**src/rtl/instr_fetch_unit.sv**
```systemverilog
// rtl/instr_fetch_unit.sv - instruction fetch stage: PC, req/gnt+rvalid memory port, valid/ready output
// Define IFETCH_PERF_EN to add the perf_fetch_cnt / perf_stall_cnt counters.
module instr_fetch_unit #(
  parameter int                ADDR_W   = 32,
  parameter int                DATA_W   = 32,
  parameter logic [ADDR_W-1:0] RESET_PC = '0,
  parameter int                PC_STEP  = 4
) (
  input  logic              clk,
  input  logic              rst,
  output logic [ADDR_W-1:0] imem_addr,
  output logic              imem_req,
  input  logic              imem_gnt,
  input  logic              imem_rvalid,
  input  logic [DATA_W-1:0] imem_rdata,
  input  logic              redirect,
  input  logic [ADDR_W-1:0] redirect_pc,
  output logic [DATA_W-1:0] inst,
  output logic [ADDR_W-1:0] inst_pc,
  output logic              inst_valid,
  input  logic              inst_ready
`ifdef IFETCH_PERF_EN
  ,
  output logic [31:0]       perf_fetch_cnt,
  output logic [31:0]       perf_stall_cnt
`endif
);

  localparam logic [ADDR_W-1:0] STEP = ADDR_W'(PC_STEP);

  typedef enum logic [1:0] {IDLE, REQ, WAIT, HOLD} state_t;

  state_t              state, state_d;
  logic [ADDR_W-1:0]   pc, pc_d;
  logic [ADDR_W-1:0]   req_pc, req_pc_d;
  logic                squash, squash_d;
  logic [DATA_W-1:0]   inst_d;
  logic [ADDR_W-1:0]   inst_pc_d;
  logic                inst_valid_d;

  assign imem_req  = (state == REQ);
  assign imem_addr = pc;

  always_ff @(posedge clk or negedge rst) begin
    if (!rst) begin
      state      <= IDLE;
      pc         <= RESET_PC;
      req_pc     <= RESET_PC;
      squash     <= 1'b0;
      inst       <= '0;
      inst_pc    <= '0;
      inst_valid <= 1'b0;
    end else begin
      state      <= state_d;
      pc         <= pc_d;
      req_pc     <= req_pc_d;
      squash     <= squash_d;
      inst       <= inst_d;
      inst_pc    <= inst_pc_d;
      inst_valid <= inst_valid_d;
    end
  end

  always_comb begin
    state_d      = state;
    pc_d         = pc;
    req_pc_d     = req_pc;
    squash_d     = squash;
    inst_d       = inst;
    inst_pc_d    = inst_pc;
    inst_valid_d = inst_valid;
    case (state)
      IDLE: state_d = REQ;
      REQ: begin
        if (imem_gnt) begin
          req_pc_d = pc;
          state_d  = WAIT;
          // The granted request cannot be withdrawn, so its response must be dropped.
          if (redirect) squash_d = 1'b1;
        end
      end
      WAIT: begin
        if (redirect) begin
          if (imem_rvalid) begin
            squash_d = 1'b0;
            state_d  = REQ;
          end else begin
            squash_d = 1'b1;
          end
        end else if (imem_rvalid) begin
          if (squash) begin
            squash_d = 1'b0;
            state_d  = REQ;
          end else begin
            inst_d       = imem_rdata;
            inst_pc_d    = req_pc;
            inst_valid_d = 1'b1;
            pc_d         = req_pc + STEP;
            state_d      = HOLD;
          end
        end
      end
      HOLD: begin
        if (redirect || inst_ready) begin
          inst_valid_d = 1'b0;
          state_d      = REQ;
        end
      end
      default: state_d = IDLE;
    endcase
    if (redirect) pc_d = redirect_pc;
  end

`ifdef IFETCH_PERF_EN
  always_ff @(posedge clk or negedge rst) begin
    if (!rst) begin
      perf_fetch_cnt <= '0;
      perf_stall_cnt <= '0;
    end else begin
      if (inst_valid && inst_ready) perf_fetch_cnt <= perf_fetch_cnt + 32'd1;
      if (state == REQ || state == WAIT) perf_stall_cnt <= perf_stall_cnt + 32'd1;
    end
  end
`endif

endmodule

```
**config.mk**
```make
export PLATFORM = asap7
export DESIGN_NAME = instr_fetch_unit
export DESIGN_NICKNAME = d
export VERILOG_FILES = /design/src/rtl/instr_fetch_unit.sv
export SDC_FILE = /design/constraint.sdc
export NUM_CORES = 1
export LEC_CHECK = 0
export BUFFER_PORTS_ARGS = -buffer_cell BUFx2_ASAP7_75t_R
export CAP_MARGIN = 20
export CORE_MARGIN = 1.2
export CORE_UTILIZATION = 41
export CORNER = WC
export CTS_CLUSTER_SIZE = 12
export DETAILED_ROUTE_END_ITERATION = 6
export GPL_TIMING_DRIVEN = 0
export PLACE_DENSITY = 0.74
export SETUP_SLACK_MARGIN = 50.0
export SLEW_MARGIN = 20
export SYNTH_ARGS = -nofsm -noshare
export SYNTH_HDL_FRONTEND = slang
export SYNTH_SLANG_ARGS = --single-unit
```
**constraint.sdc**
```tcl
# times in ps, capacitances in fF
create_clock -name clk -period 640 [get_ports clk]
set_input_delay 64 -clock clk [delete_from_list [all_inputs] [get_ports clk]]
set_output_delay 64 -clock clk [all_outputs]
set_load 3 [all_outputs]
```
# Yosys cells after proc, flatten, opt, wreduce, memory -nomap -nowiden
# Cells that the tools add are included.
op_classes:
  n_eq_ne: 11
  add_sub_neg: 1
  reduce_logical: 12
  muxes: 22
  bitwise: 2
op_table:
  columns: ["op", "n"]
  rows:
  - ["2-to-1 mux 32 bit", 4]
  - ["adder 32 x 3 -> 32 bit, second input constant", 1]
  - ["2-to-1 mux 2 bit", 6]
  - ["inequality test 2 bit, second input constant", 5]
  - ["2-to-1 mux 1 bit", 9]
  - ["one-hot mux 2 bit (4 select lines)", 1]
  - ["AND reduction 4 bit", 2]
  - ["nonzero test 2 bit", 4]
  - ["AND reduction 3 bit", 2]
  - ["AND reduction 5 bit", 1]
  - ["== test 2 bit, second input constant", 2]
  - ["inequality test 2 x 1 -> 1 bit, second input constant", 2]
  - ["one-hot mux 1 bit (2 select lines)", 2]
  - ["inequality test 3 bit, second input constant", 1]
  - ["== test 2 x 1 -> 1 bit, second input constant", 1]
  - ["zero test 2 bit", 1]
  - ["inverter 1 bit", 2]
  - ["AND reduction 2 bit", 1]
  - ["logical OR 1 bit", 1]
word_totals:
  elab_cells: 55
  ff_bits: 132
  out_inout_bits: 98
  inputBits: 70

# Longest topological paths before layout
# Gate-level depths: netlist of run 1.
logic_depth:
  ltp_word: 5
  depth_mapped: 8
  depth_no_buf: 5

# Worst setup path after synthesis of run 1
# No wires, ideal clock.
synth_timing:
  kind: "reg2reg"
  start: "reg req_pc[3]"
  end: "reg pc[17] (netlist: imem_addr[17])"
  setup_slack_ps: 145.2
  t_required_ps: 601.2
  path_stages_with_launch: 8
  arrival_time_ps: 456.0
  path_cell_list: "DFFASRHQNx1 > OR5x1 > BUFx6f > OR3x1 > BUFx3 > BUFx4f > OR5x1 > NAND3x1"
synth_via:
  elab_chain_len: 5
synth_rtl:
  columns: ["item", "line_no", "rtl"]
  rows:
  - ["start: declaration", "35", "logic [ADDR_W-1:0] req_pc, req_pc_d;"]
  - ["start signal: assignment", "56", "req_pc <= req_pc_d;"]
  - ["adder 32 x 3 -> 32 bit", "98", "pc_d = req_pc + STEP;"]
  - ["2-to-1 mux 32 bit", "91", "if (squash) begin"]
  - ["2-to-1 mux 32 bit", "90", "end else if (imem_rvalid) begin"]
  - ["2-to-1 mux 32 bit", "72", "case (state)"]
  - ["2-to-1 mux 32 bit", "111", "if (redirect) pc_d = redirect_pc;"]
  - ["end signal: assignment", "55", "pc <= pc_d;"]
  - ["end: declaration", "34", "logic [ADDR_W-1:0] pc, pc_d;"]
# No other way between the ends. The select of a mux whose other input is x is not followed.
# A chain may end at the register's enable or synchronous reset.

# Final worst setup path of run 1
# Ends and elaborated chain as after synthesis.

==> results of run 1 <==
## metal layers
layer | share of wire | global-route usage
M2 | 0.36 | 0.211
M3 | 0.49 | 0.194
M4 | 0.11 | 0.0343
M5 | 0.043 | 0.0259
M6 | 0 | 0
M7 | 0 | 0
## placed cells by master, fill, tap and decap left out, types with 5 or more instances in the layout
master       Yosys  routed
AND2x2          15      15
AND3x1          44      44
AO21x1          42      42
AO221x1         20      20
AOI21x1          5       5
BUFx10           0      19
BUFx2           42     283
DFFASRHQNx1    132     132
INVx1          107     107
NAND2x1         65      65
NOR3x1           5       5
OA21x2          68      68
OAI21x1          9       9
OR2x2            5       5
OR3x1           22      22
OR4x1           11      11
TIEHIx1          1     132
XOR2x2          12      12
## cell type report
type	count	area, µm²
Fill cell	1185	97.6
Sequential cell	132	50.0
Multi-Input combinational cell	348	35.4
Timing Repair Buffer	240	18.3
Tie cell	132	5.77
Clock buffer	27	4.80
Inverter	107	4.68
Buffer	45	3.41
Tap cell	110	3.21
Clock inverter	5	0.437
## cell families after synthesis
logic type / Yosys count / share of synthesized area
simple gates: 176 / 0.172
compound gates: 159 / 0.184
buf+inv: 152 / 0.0864
flops: 132 / 0.534
xor+xnor: 13 / 0.0223
other cells: 1 / 0.000467
## repair_timing
action,4_1_cts,5_1_grt
hold buffers,67,5
hold endpoints to repair,88,5
setup buffers,0,0
## report_power, final
part           internal [mW]  total (mW)  switching, mW
clock                  0.121       0.197         0.0758
sequential             0.246       0.293         0.0469
combinational          0.143       0.294          0.150
total                  0.510       0.784          0.273
## worst min-delay path by stage
stage | startpoint | to | slack (ps) | depth (start not counted)
3_3_place_gp | imem_addr[14]$_DFFE_PN0P_ | imem_addr[14]$_DFFE_PN0P_ | 83 | 1
4_1_cts | redirect_pc[9] | imem_addr[9]$_DFFE_PN0P_ | 0.3 | 3
6_report | redirect_pc[5] | imem_addr[5]$_DFFE_PN0P_ | 5 | 3
2_1_floorplan | rst | imem_addr[0]$_DFFE_PN0P_ | 36 | 0
3_5_place_dp | rst | imem_addr[30]$_DFFE_PN0P_ | 76 | 1
5_1_grt | redirect_pc[14] | imem_addr[14]$_DFFE_PN0P_ | 0.4 | 4
## sequential cells by signal, indices dropped and copies added (netlist names)
| register | count |
|---|---|
| imem_addr | 32 |
| inst_valid | 1 |
| state | 2 |
| inst_pc | 32 |
| squash | 1 |
| inst | 32 |
| req_pc | 32 |
## per-stage QoR
| stage | instance area, µm² | std cells | power, mW | hold WS (ps) | utilization |
|---|---|---|---|---|---|
| global placement | 115 | 1040 | 0.579 | 83.3 | 0.512 |
| CTS | 126 | 1141 | 0.785 | 0.326 | 0.562 |
| detailed placement | 116 | 1042 | 0.583 | 75.7 | 0.517 |
| floorplan | 99.3 | 764 | 0.506 | 35.8 | - |
| global route | 126 | 1146 | 0.809 | 0.391 | 0.564 |
| finish | 126 | 1146 | 0.784 | 4.56 | 0.564 |
## worst reg2reg max path, delay by kind of cell (launching register included)
| family | cells | stage delay (ps) |
|---|---|---|
| simple gates | 4 | 238 |
| flops | 1 | 130 |
| buf+inv | 3 | 125 |
==> results by group, run 1 <==
Routing
  • M2 Wirelength: 856 µm
  • DRT iter0 DRCs: 199
  • WL/cell: 2.10 µm
  • WL M4: 260 µm
  • DR WL M3: 1190 µm
  • Drt pass-1 iters: 4
  • Final WL: 2410 µm
  • Post-route ant nets: 0
  • Vias: 7403
  • Drt drc: 0
  • Drt via density: 6.46

Worst setup path
  • Crit path required time: 726 ps
  • Most frequent cell on the critical path: OR5x1
  • Crit. Startpoint: req_pc[3]$_DFFE_PN0P_
  • Max incr delay on CP: 130 ps
  • Flop-to-flop setup slack: 109 ps
  • Top delay family on crit path: simple AND/OR/NAND/NOR gates
  • CP Max Fanout: 10
  • Critical Path Slowest Stage Cell: DFFASRHQNx1
  • CP arrival: 617 ps
  • Worst Path Buf+Inv: 3
  • Crit path cell chain: OR5x1 -> BUFx6f -> OR3x1 -> BUFx3 -> BUFx4f -> OR5x1 -> NAND3x1
  • Worst setup EP type: register
  • Number of cells on the critical path: 7
  • Crit path to: imem_addr[17]$_DFFE_PN0P_
  • R2R depth: 7
  • Reg-to-Reg End: imem_addr[17]$_DFFE_PN0P_
  • Type of origin of the critical path: register
  • Crit Path Class: reg2reg
  • Critical R2R Launch: req_pc[3]$_DFFE_PN0P_

Clock tree
  • Clock sink total: 132
  • CTS tree: done
  • Clock latency at the later pin of the worst-skew pair: 125 ps
  • Clock root buffer: BUFx4
  • Num CTS Buffers: 17
  • Post-cts sizing count: 0
  • Clk buf depth: 2
  • Clock slew seen by the registers of the worst setup and hold paths: 24 ps
  • CTS H-tree depth: 4

Placement
  • GPL Wtd Cong: 0.572
  • Post-place setup slack: 120 ps
  • DPL Wire Length: 1730 µm
  • Buffers added on ports: 166

Synthesis
  • Area leader, netlist: DFFASRHQNx1
  • Synth cell types: 31
  • Post-synthesis sequential area ratio: 0.534
  • Most common cell in the netlist: DFFASRHQNx1
  • Synth Flop Type: DFFASRHQNx1
  • Synthesized netlist cell count: 633
  • Post-synth top area share: 0.534
  • Syn_area_per_cell: 0.148 µm²
  • Synth area leaders: DFFASRHQNx1 53%, OA21x2 7.4%, NAND2x1 6.1%, INVx1 5.0%, AND3x1 4.1%
  • Yosys reg bits: 132
  • Synth Cell Area: 93.6 µm²
  • Synth warn: 1
  • Post-synth top cells: 132 x DFFASRHQNx1, 107 x INVx1, 68 x OA21x2
  • Fraction of registers with async set/reset: 1.00

STA
  • Final WS setup: 109 ps
  • Final TNS setup: 0 ps
  • Endpoints failing setup: 0
  • Highest clock rate: 1880 MHz
  • Worst rel slew slack: 0.409
  • Actual slew at the worst max-slew pin: 189 ps
  • Max-slew violation count: 0
  • Unrepaired setup endpoints after global routing: no
  • Fin crit share: 0.830
  • Final-report hold violation count: 0
  • Post-layout minimum cycle time: 531 ps
  • Skew final: 9.48 ps

Hold path
  • Worst hold path class: in2reg

Pwr
  • Pleak: 1260 nW
  • VDD IR max: 1.92 mV
  • PwrDens: 6220 mW/mm²

Finish
  • # diodes: 0
  • Syn-to-layout area delta: 34.7%
  • Share of post-route cells with drive strength above 1: 0.409
  • Final #Nets: 1093

Floorplanning
  • Die ar.: 307 µm²
  • Die height: 17.5 µm
  • Initial core utilization: 0.418
  • Core area: 224 µm²
  • # rows: 55
  • I/O pin cnt: 168
  • Die width: 17.5 µm

Global route
  • GRT Overall Usage: 0.0948
  • Vias in the first global route: 6866
  • Grt total ovfl: 0
  • Largest net degree at the start of global routing: 60
  • Wire length of the first global-routing pass: 3640 µm

Job
  • MaxCap Viol Count: 0

Outcome
  • Status: complete, no violations
Power figures use the tool's default switching activity.
==> run 2: changes to the inputs <==
Settings changed: PLACE_DENSITY 0.74 to 0.76.
Clock period 640 ps to 470 ps, I/O delays scaled along.
==> run 2 against run 1 <==
  * The run now ends with negative setup slack unresolved
  * Clock power is 31% higher
  * Die area stayed put
  * Final cell count is 6.5% higher
  * Critical path type unchanged
  * Wire length is 5.4% higher
  * Count of clock-buffer cells in the layout is 6 lower
  * Sequential power is 32% higher
==> results by group, run 2 (synthesized netlist as in run 1, its figures left out) <==
Clock tree
  • Clock slew seen by the registers of the worst setup and hold paths: 23 ps
  • Clock root buffer: BUFx4
  • Clock latency at the later pin of the worst-skew pair: 125 ps
  • Clock sink total: 132
  • CTS H-tree depth: 4
  • Clk buf depth: 2
  • CTS tree: done
  • Num CTS Buffers: 17

Placement
  • DPL Wire Length: 1760 µm
  • Placed Instance Area: 116 µm²
  • Post-place setup slack: -48.5 ps
  • Buffers added on ports: 166
  • GPL Wtd Cong: 0.572
  • DP Cell Count: 1042

STA
  • Hold Slack: 3.87 ps
  • Final-report hold violation count: 0
  • Post-layout minimum cycle time: 478 ps
  • Fin crit share: 1.02
  • Worst rel slew slack: 0.670
  • Max-slew violation count: 0
  • Skew final: 8.62 ps
  • Endpoints failing setup: 6
  • Highest clock rate: 2090 MHz
  • Actual slew at the worst max-slew pin: 106 ps
  • Final WS setup: -8.32 ps
  • Unrepaired setup endpoints after global routing: yes

Finish
  • Syn-to-layout area delta: 41.7%
  • Fin cells: 1221
  • Post-route cell area: 133 µm²
  • Commonest non-fill, non-tap cell in the layout: BUFx2
  • Share of post-route cells with drive strength above 1: 0.452
  • Final-layout fill cell count: 1114
  • # diodes: 0
  • Most frequent cells in the layout: 336 x BUFx2, 132 x DFFASRHQNx1, 132 x TIEHIx1
  • Final #Nets: 1169

Pwr
  • Power Total: 1.09 mW
  • PwrDens: 8190 mW/mm²
  • VDD IR max: 2.81 mV
  • Pleak: 1390 nW

Worst setup path
  • Most frequent cell on the critical path: BUFx6f
  • Worst Path Buf+Inv: 2
  • Critical Path Slowest Stage Cell: DFFASRHQNx1
  • Top delay family on crit path: simple AND/OR/NAND/NOR gates
  • Crit Path Class: reg2reg
  • Max incr delay on CP: 94 ps
  • CP Max Fanout: 10
  • Worst setup EP type: register
  • Crit path required time: 561 ps
  • Crit path cell chain: OR5x1 -> BUFx6f -> OR3x1 -> BUFx6f -> OR4x1 -> XOR2x2 -> AO221x1
  • Type of origin of the critical path: register
  • CP arrival: 570 ps

Global route
  • Wire length of the first global-routing pass: 3860 µm
  • Grt total ovfl: 0
  • GRT Overall Usage: 0.101
  • Vias in the first global route: 7401
  • Largest net degree at the start of global routing: 50

Floorplanning
  • Die width: 17.5 µm
  • Core area: 224 µm²
  • Initial core utilization: 0.418
  • Die ar.: 307 µm²
  • I/O pin cnt: 168
  • Die height: 17.5 µm
  • # rows: 55

Routing
  • Vias: 7967
  • DRT iter0 DRCs: 155
  • Final WL: 2540 µm
  • Drt via density: 6.52
  • Drt drc: 0
  • Post-route ant nets: 0
  • Drt pass-1 iters: 4
  • WL/cell: 2.08 µm

Outcome
  • Violated checks: negative setup slack
  • Status: complete, but fails checks

Job
  • MaxCap Viol Count: 0

Hold path
  • Worst hold path class: in2reg
-- run 2: cell count changes in the layout (fill, tap and decap cells not counted), moves of 2 or more --
cell | previous run | this run
BUFx3 | 1 | 8
NAND2x2 | 0 | 2
BUFx12f | 0 | 2
INVx5 | 2 | 4
INVx3 | 2 | 4
BUFx2 | 283 | 336
BUFx8 | 4 | 2
BUFx6f | 1 | 10
NAND2x1 | 65 | 63
-- run 2: report_power, final --
part | leakage, nW | internal, mW | switching, mW | total (mW)
combinational | 998 | 0.214 | 0.227 | 0.442
clock | 97.4 | 0.148 | 0.110 | 0.258
sequential | 298 | 0.334 | 0.0519 | 0.387
total | 1390 | 0.697 | 0.389 | 1.09
-- run 2: final timing paths --
kind                            slack, ps                         to                       from  depth (start not counted)
min in group asynchronous              20       inst[12]$_DFFE_PN0P_                        rst                          5
worst max register to register         -8  imem_addr[27]$_DFFE_PN0P_      req_pc[3]$_DFFE_PN0P_                          7
worst max-delay path                   -8  imem_addr[27]$_DFFE_PN0P_      req_pc[3]$_DFFE_PN0P_                          7
worst min register to register         85  imem_addr[12]$_DFFE_PN0P_  imem_addr[12]$_DFFE_PN0P_                          1
max in group asynchronous             380   imem_addr[3]$_DFFE_PN0P_                        rst                          5
worst min-delay path                    4  imem_addr[17]$_DFFE_PN0P_            redirect_pc[17]                          5
-- run 2: per-stage QoR --
stage	setup TNS, ps	util
2_1_floorplan	-111	-
3_3_place_gp	-572	0.514
3_5_place_dp	-606	0.518
4_1_cts	-26.9	0.589
5_1_grt	-134	0.593
6_report	-32.7	0.593
-- run 2: layout make-up --
type                            instances  area (µm²)  area share
Tap cell                              110        3.21      0.0242
Tie cell                              132        5.77      0.0435
Multi-Input combinational cell        348        35.6       0.268
Sequential cell                       132        50.0       0.377
Clock inverter                         10       0.875     0.00659
Clock buffer                           21        4.05      0.0305
Buffer                                 45        4.42      0.0333
Inverter                              107        4.68      0.0353
Timing Repair Buffer                  316        24.0       0.181
-- run 2: metal layers --
metal	wire length (µm)	global-route usage	part of all wire	vias to the layer above
M1	-	-	-	2877
M2	893	0.228	0.35	4292
M5	121	0.0294	0.048	2
M6	0	0	0	2
M3	1250	0.206	0.49	655
M4	274	0.0292	0.11	139
M7	0	0	0	-
-- run 2: worst min-delay path: cells and delay by family --
| family | cells | cell delay (ps) |
|---|---|---|
| buf+inv | 3 | 77 |
| simple gates | 1 | 12 |
| compound gates | 1 | 14 |
-- run 2: what timing repair did --
item,CTS,global route
setup buffers,15,4
pin swaps,6,9
hold buffers,128,1
endpoints found under the hold margin,115,1
setup endpoints to repair,124,81
==> run 3: changes to the inputs <==
Settings changed: CTS_BUF_LIST from default to BUFx4_ASAP7_75t_R.
==> run 3 against run 2 <==
  * The flow still finishes with violations (negative setup slack)
  * Count of clock-buffer cells in the layout shrank 3
  * Die area unchanged
  * Critical path depth is the same
  * Setup slack worse by 0.93 ps
  * Core utilization decreased by 1.8 points
  * Clock skew decreased by 1.1 ps
  * Cell area shrank 3.1%
  * Sequential power is essentially flat
  * Via count shrank 1.3%
  * Critical endpoint unchanged
  * Largest cell class unchanged
==> results by group, run 3 (synthesized netlist as in run 1, its figures left out) <==
Global route
  • Grt total ovfl: 0
  • Largest net degree at the start of global routing: 50
  • GRT Overall Usage: 0.0972
  • Vias in the first global route: 7122
  • Wire length of the first global-routing pass: 3740 µm

Routing
  • Final WL: 2490 µm
  • Drt pass-1 iters: 4
  • Drt via density: 6.59
  • WL/cell: 2.09 µm
  • Post-route ant nets: 0
  • Vias: 7861
  • DRT iter0 DRCs: 174
  • Drt drc: 0

STA
  • Unrepaired setup endpoints after global routing: yes
  • Final WS setup: -9.25 ps
  • Endpoints failing setup: 6
  • Final-report hold violation count: 0
  • Worst rel slew slack: 0.650
  • Highest clock rate: 2090 MHz
  • Fin crit share: 1.02
  • Hold Slack: 7.30 ps
  • Max-slew violation count: 0
  • Actual slew at the worst max-slew pin: 112 ps
  • Skew final: 7.52 ps
  • Post-layout minimum cycle time: 479 ps

Pwr
  • Pleak: 1320 nW
  • Power Total: 0.988 mW
  • PwrDens: 7680 mW/mm²
  • VDD IR max: 2.60 mV

Clock tree
  • Clk buf depth: 2
  • CTS tree: done
  • Clock root buffer: BUFx4
  • Clock latency at the later pin of the worst-skew pair: 110 ps
  • CTS H-tree depth: 4
  • Num CTS Buffers: 17
  • Clock sink total: 132
  • Clock slew seen by the registers of the worst setup and hold paths: 36 ps

Hold path
  • Worst hold path class: in2reg
  • Worst Min Path Start: imem_rdata[22]

Worst setup path
  • Crit path required time: 550 ps
  • CP Max Fanout: 10
  • Max incr delay on CP: 98 ps
  • Worst setup EP type: register
  • Flop-to-flop setup slack: -9 ps
  • Crit path cell chain: OR5x1 -> BUFx6f -> OR3x1 -> BUFx6f -> OR4x1 -> XOR2x2 -> AO221x1
  • Critical Path Slowest Stage Cell: DFFASRHQNx1
  • Critical R2R Launch: req_pc[3]$_DFFE_PN0P_
  • Crit Path Class: reg2reg
  • Crit. Startpoint: req_pc[3]$_DFFE_PN0P_
  • CP arrival: 559 ps
  • Most frequent cell on the critical path: BUFx6f
  • Type of origin of the critical path: register

Finish
  • Fin cells: 1193
  • # diodes: 0
  • Final core occ: 0.575
  • Share of post-route cells with drive strength above 1: 0.438
  • Most frequent cells in the layout: 306 x BUFx2, 132 x DFFASRHQNx1, 132 x TIEHIx1
  • Commonest non-fill, non-tap cell in the layout: BUFx2
  • Final #Nets: 1141
  • Syn-to-layout area delta: 37.4%

Placement
  • DPL Wire Length: 1760 µm
  • DP Cell Count: 1042
  • Buffers added on ports: 166
  • GPL Wtd Cong: 0.572

Floorplanning
  • I/O pin cnt: 168
  • # rows: 55
  • Die height: 17.5 µm
  • Die width: 17.5 µm
  • Core area: 224 µm²
  • Initial core utilization: 0.418
  • Die ar.: 307 µm²

Outcome
  • Violated checks: negative setup slack
  • Status: complete, but fails checks

Job
  • MaxCap Viol Count: 0
-- run 3: changes by cell type in the layout (fill, tap and decap cells not counted) --
cell / before / now
BUFx2: 336 / 306
BUFx10: 19 / 0
BUFx4: 1 / 18
INVx2: 0 / 3
BUFx3: 8 / 9
-- run 3: worst max-delay path, delay by kind of cell (launching register included) --
family,cells,cell delay [ps]
buffers and inverters,2,70
XOR/XNOR,1,51
AO/OA/AOI/OAI,1,35
flip-flops,1,98
AND/OR/NAND/NOR,3,192
-- run 3: report_power, final --
group / internal, mW / total (mW) / switching [mW]
Clock: 0.0635 / 0.164 / 0.101
Sequential: 0.333 / 0.385 / 0.0518
Combinational: 0.211 / 0.438 / 0.226
-- run 3: final cells by class --
class	count	area, µm²
fillers	1152	95.1
clock buffers	18	1.84
inverters	107	4.68
well taps	110	3.21
plain buffers	45	4.49
repair buffers	288	21.9
multi-input cells	348	35.6
flip-flops and latches	132	50.0
tie cells	132	5.77
clock inverters	13	1.05
-- run 3: timing repair --
| item | CTS | global route |
|---|---|---|
| hold buffers | 86 | 14 |
| pin swaps | 6 | 6 |
| endpoints found under the setup margin | 124 | 76 |
| hold endpoints to repair | 111 | 14 |
| setup buffers | 16 | 4 |
-- run 3: worst paths after layout --
| check | cells after the start | end |
|---|---|---|
| max | 7 | imem_addr[27]$_DFFE_PN0P_ |
| max reg2reg | 7 | imem_addr[27]$_DFFE_PN0P_ |
| min reg2reg | 1 | imem_addr[12]$_DFFE_PN0P_ |
| min | 4 | inst[22]$_DFFE_PN0P_ |
| max in group asynchronous | 4 | imem_addr[3]$_DFFE_PN0P_ |
| min in group asynchronous | 4 | inst[9]$_DFFE_PN0P_ |
-- run 3: metrics by stage --
stage               cell area (µm²)  worst slack, ps  TNS [ps]
detailed placement              116            -48.5      -606
CTS                             127            -8.76     -27.9
global placement                115            -46.2      -572
finish                          129            -9.25     -39.7
floorplan                      99.7            -18.7      -111
global route                    129            -21.0      -153
-- run 3: per-layer routing --
| layer | GRT usage | up-vias | wire [µm] |
|---|---|---|---|
| M7 | 0 | - | 0 |
| M6 | 0 | 2 | 0 |
| M5 | 0.0316 | 2 | 132 |
| M4 | 0.0271 | 143 | 260 |
| M3 | 0.197 | 602 | 1200 |
| M2 | 0.222 | 4291 | 902 |
| M1 | - | 2821 | - |
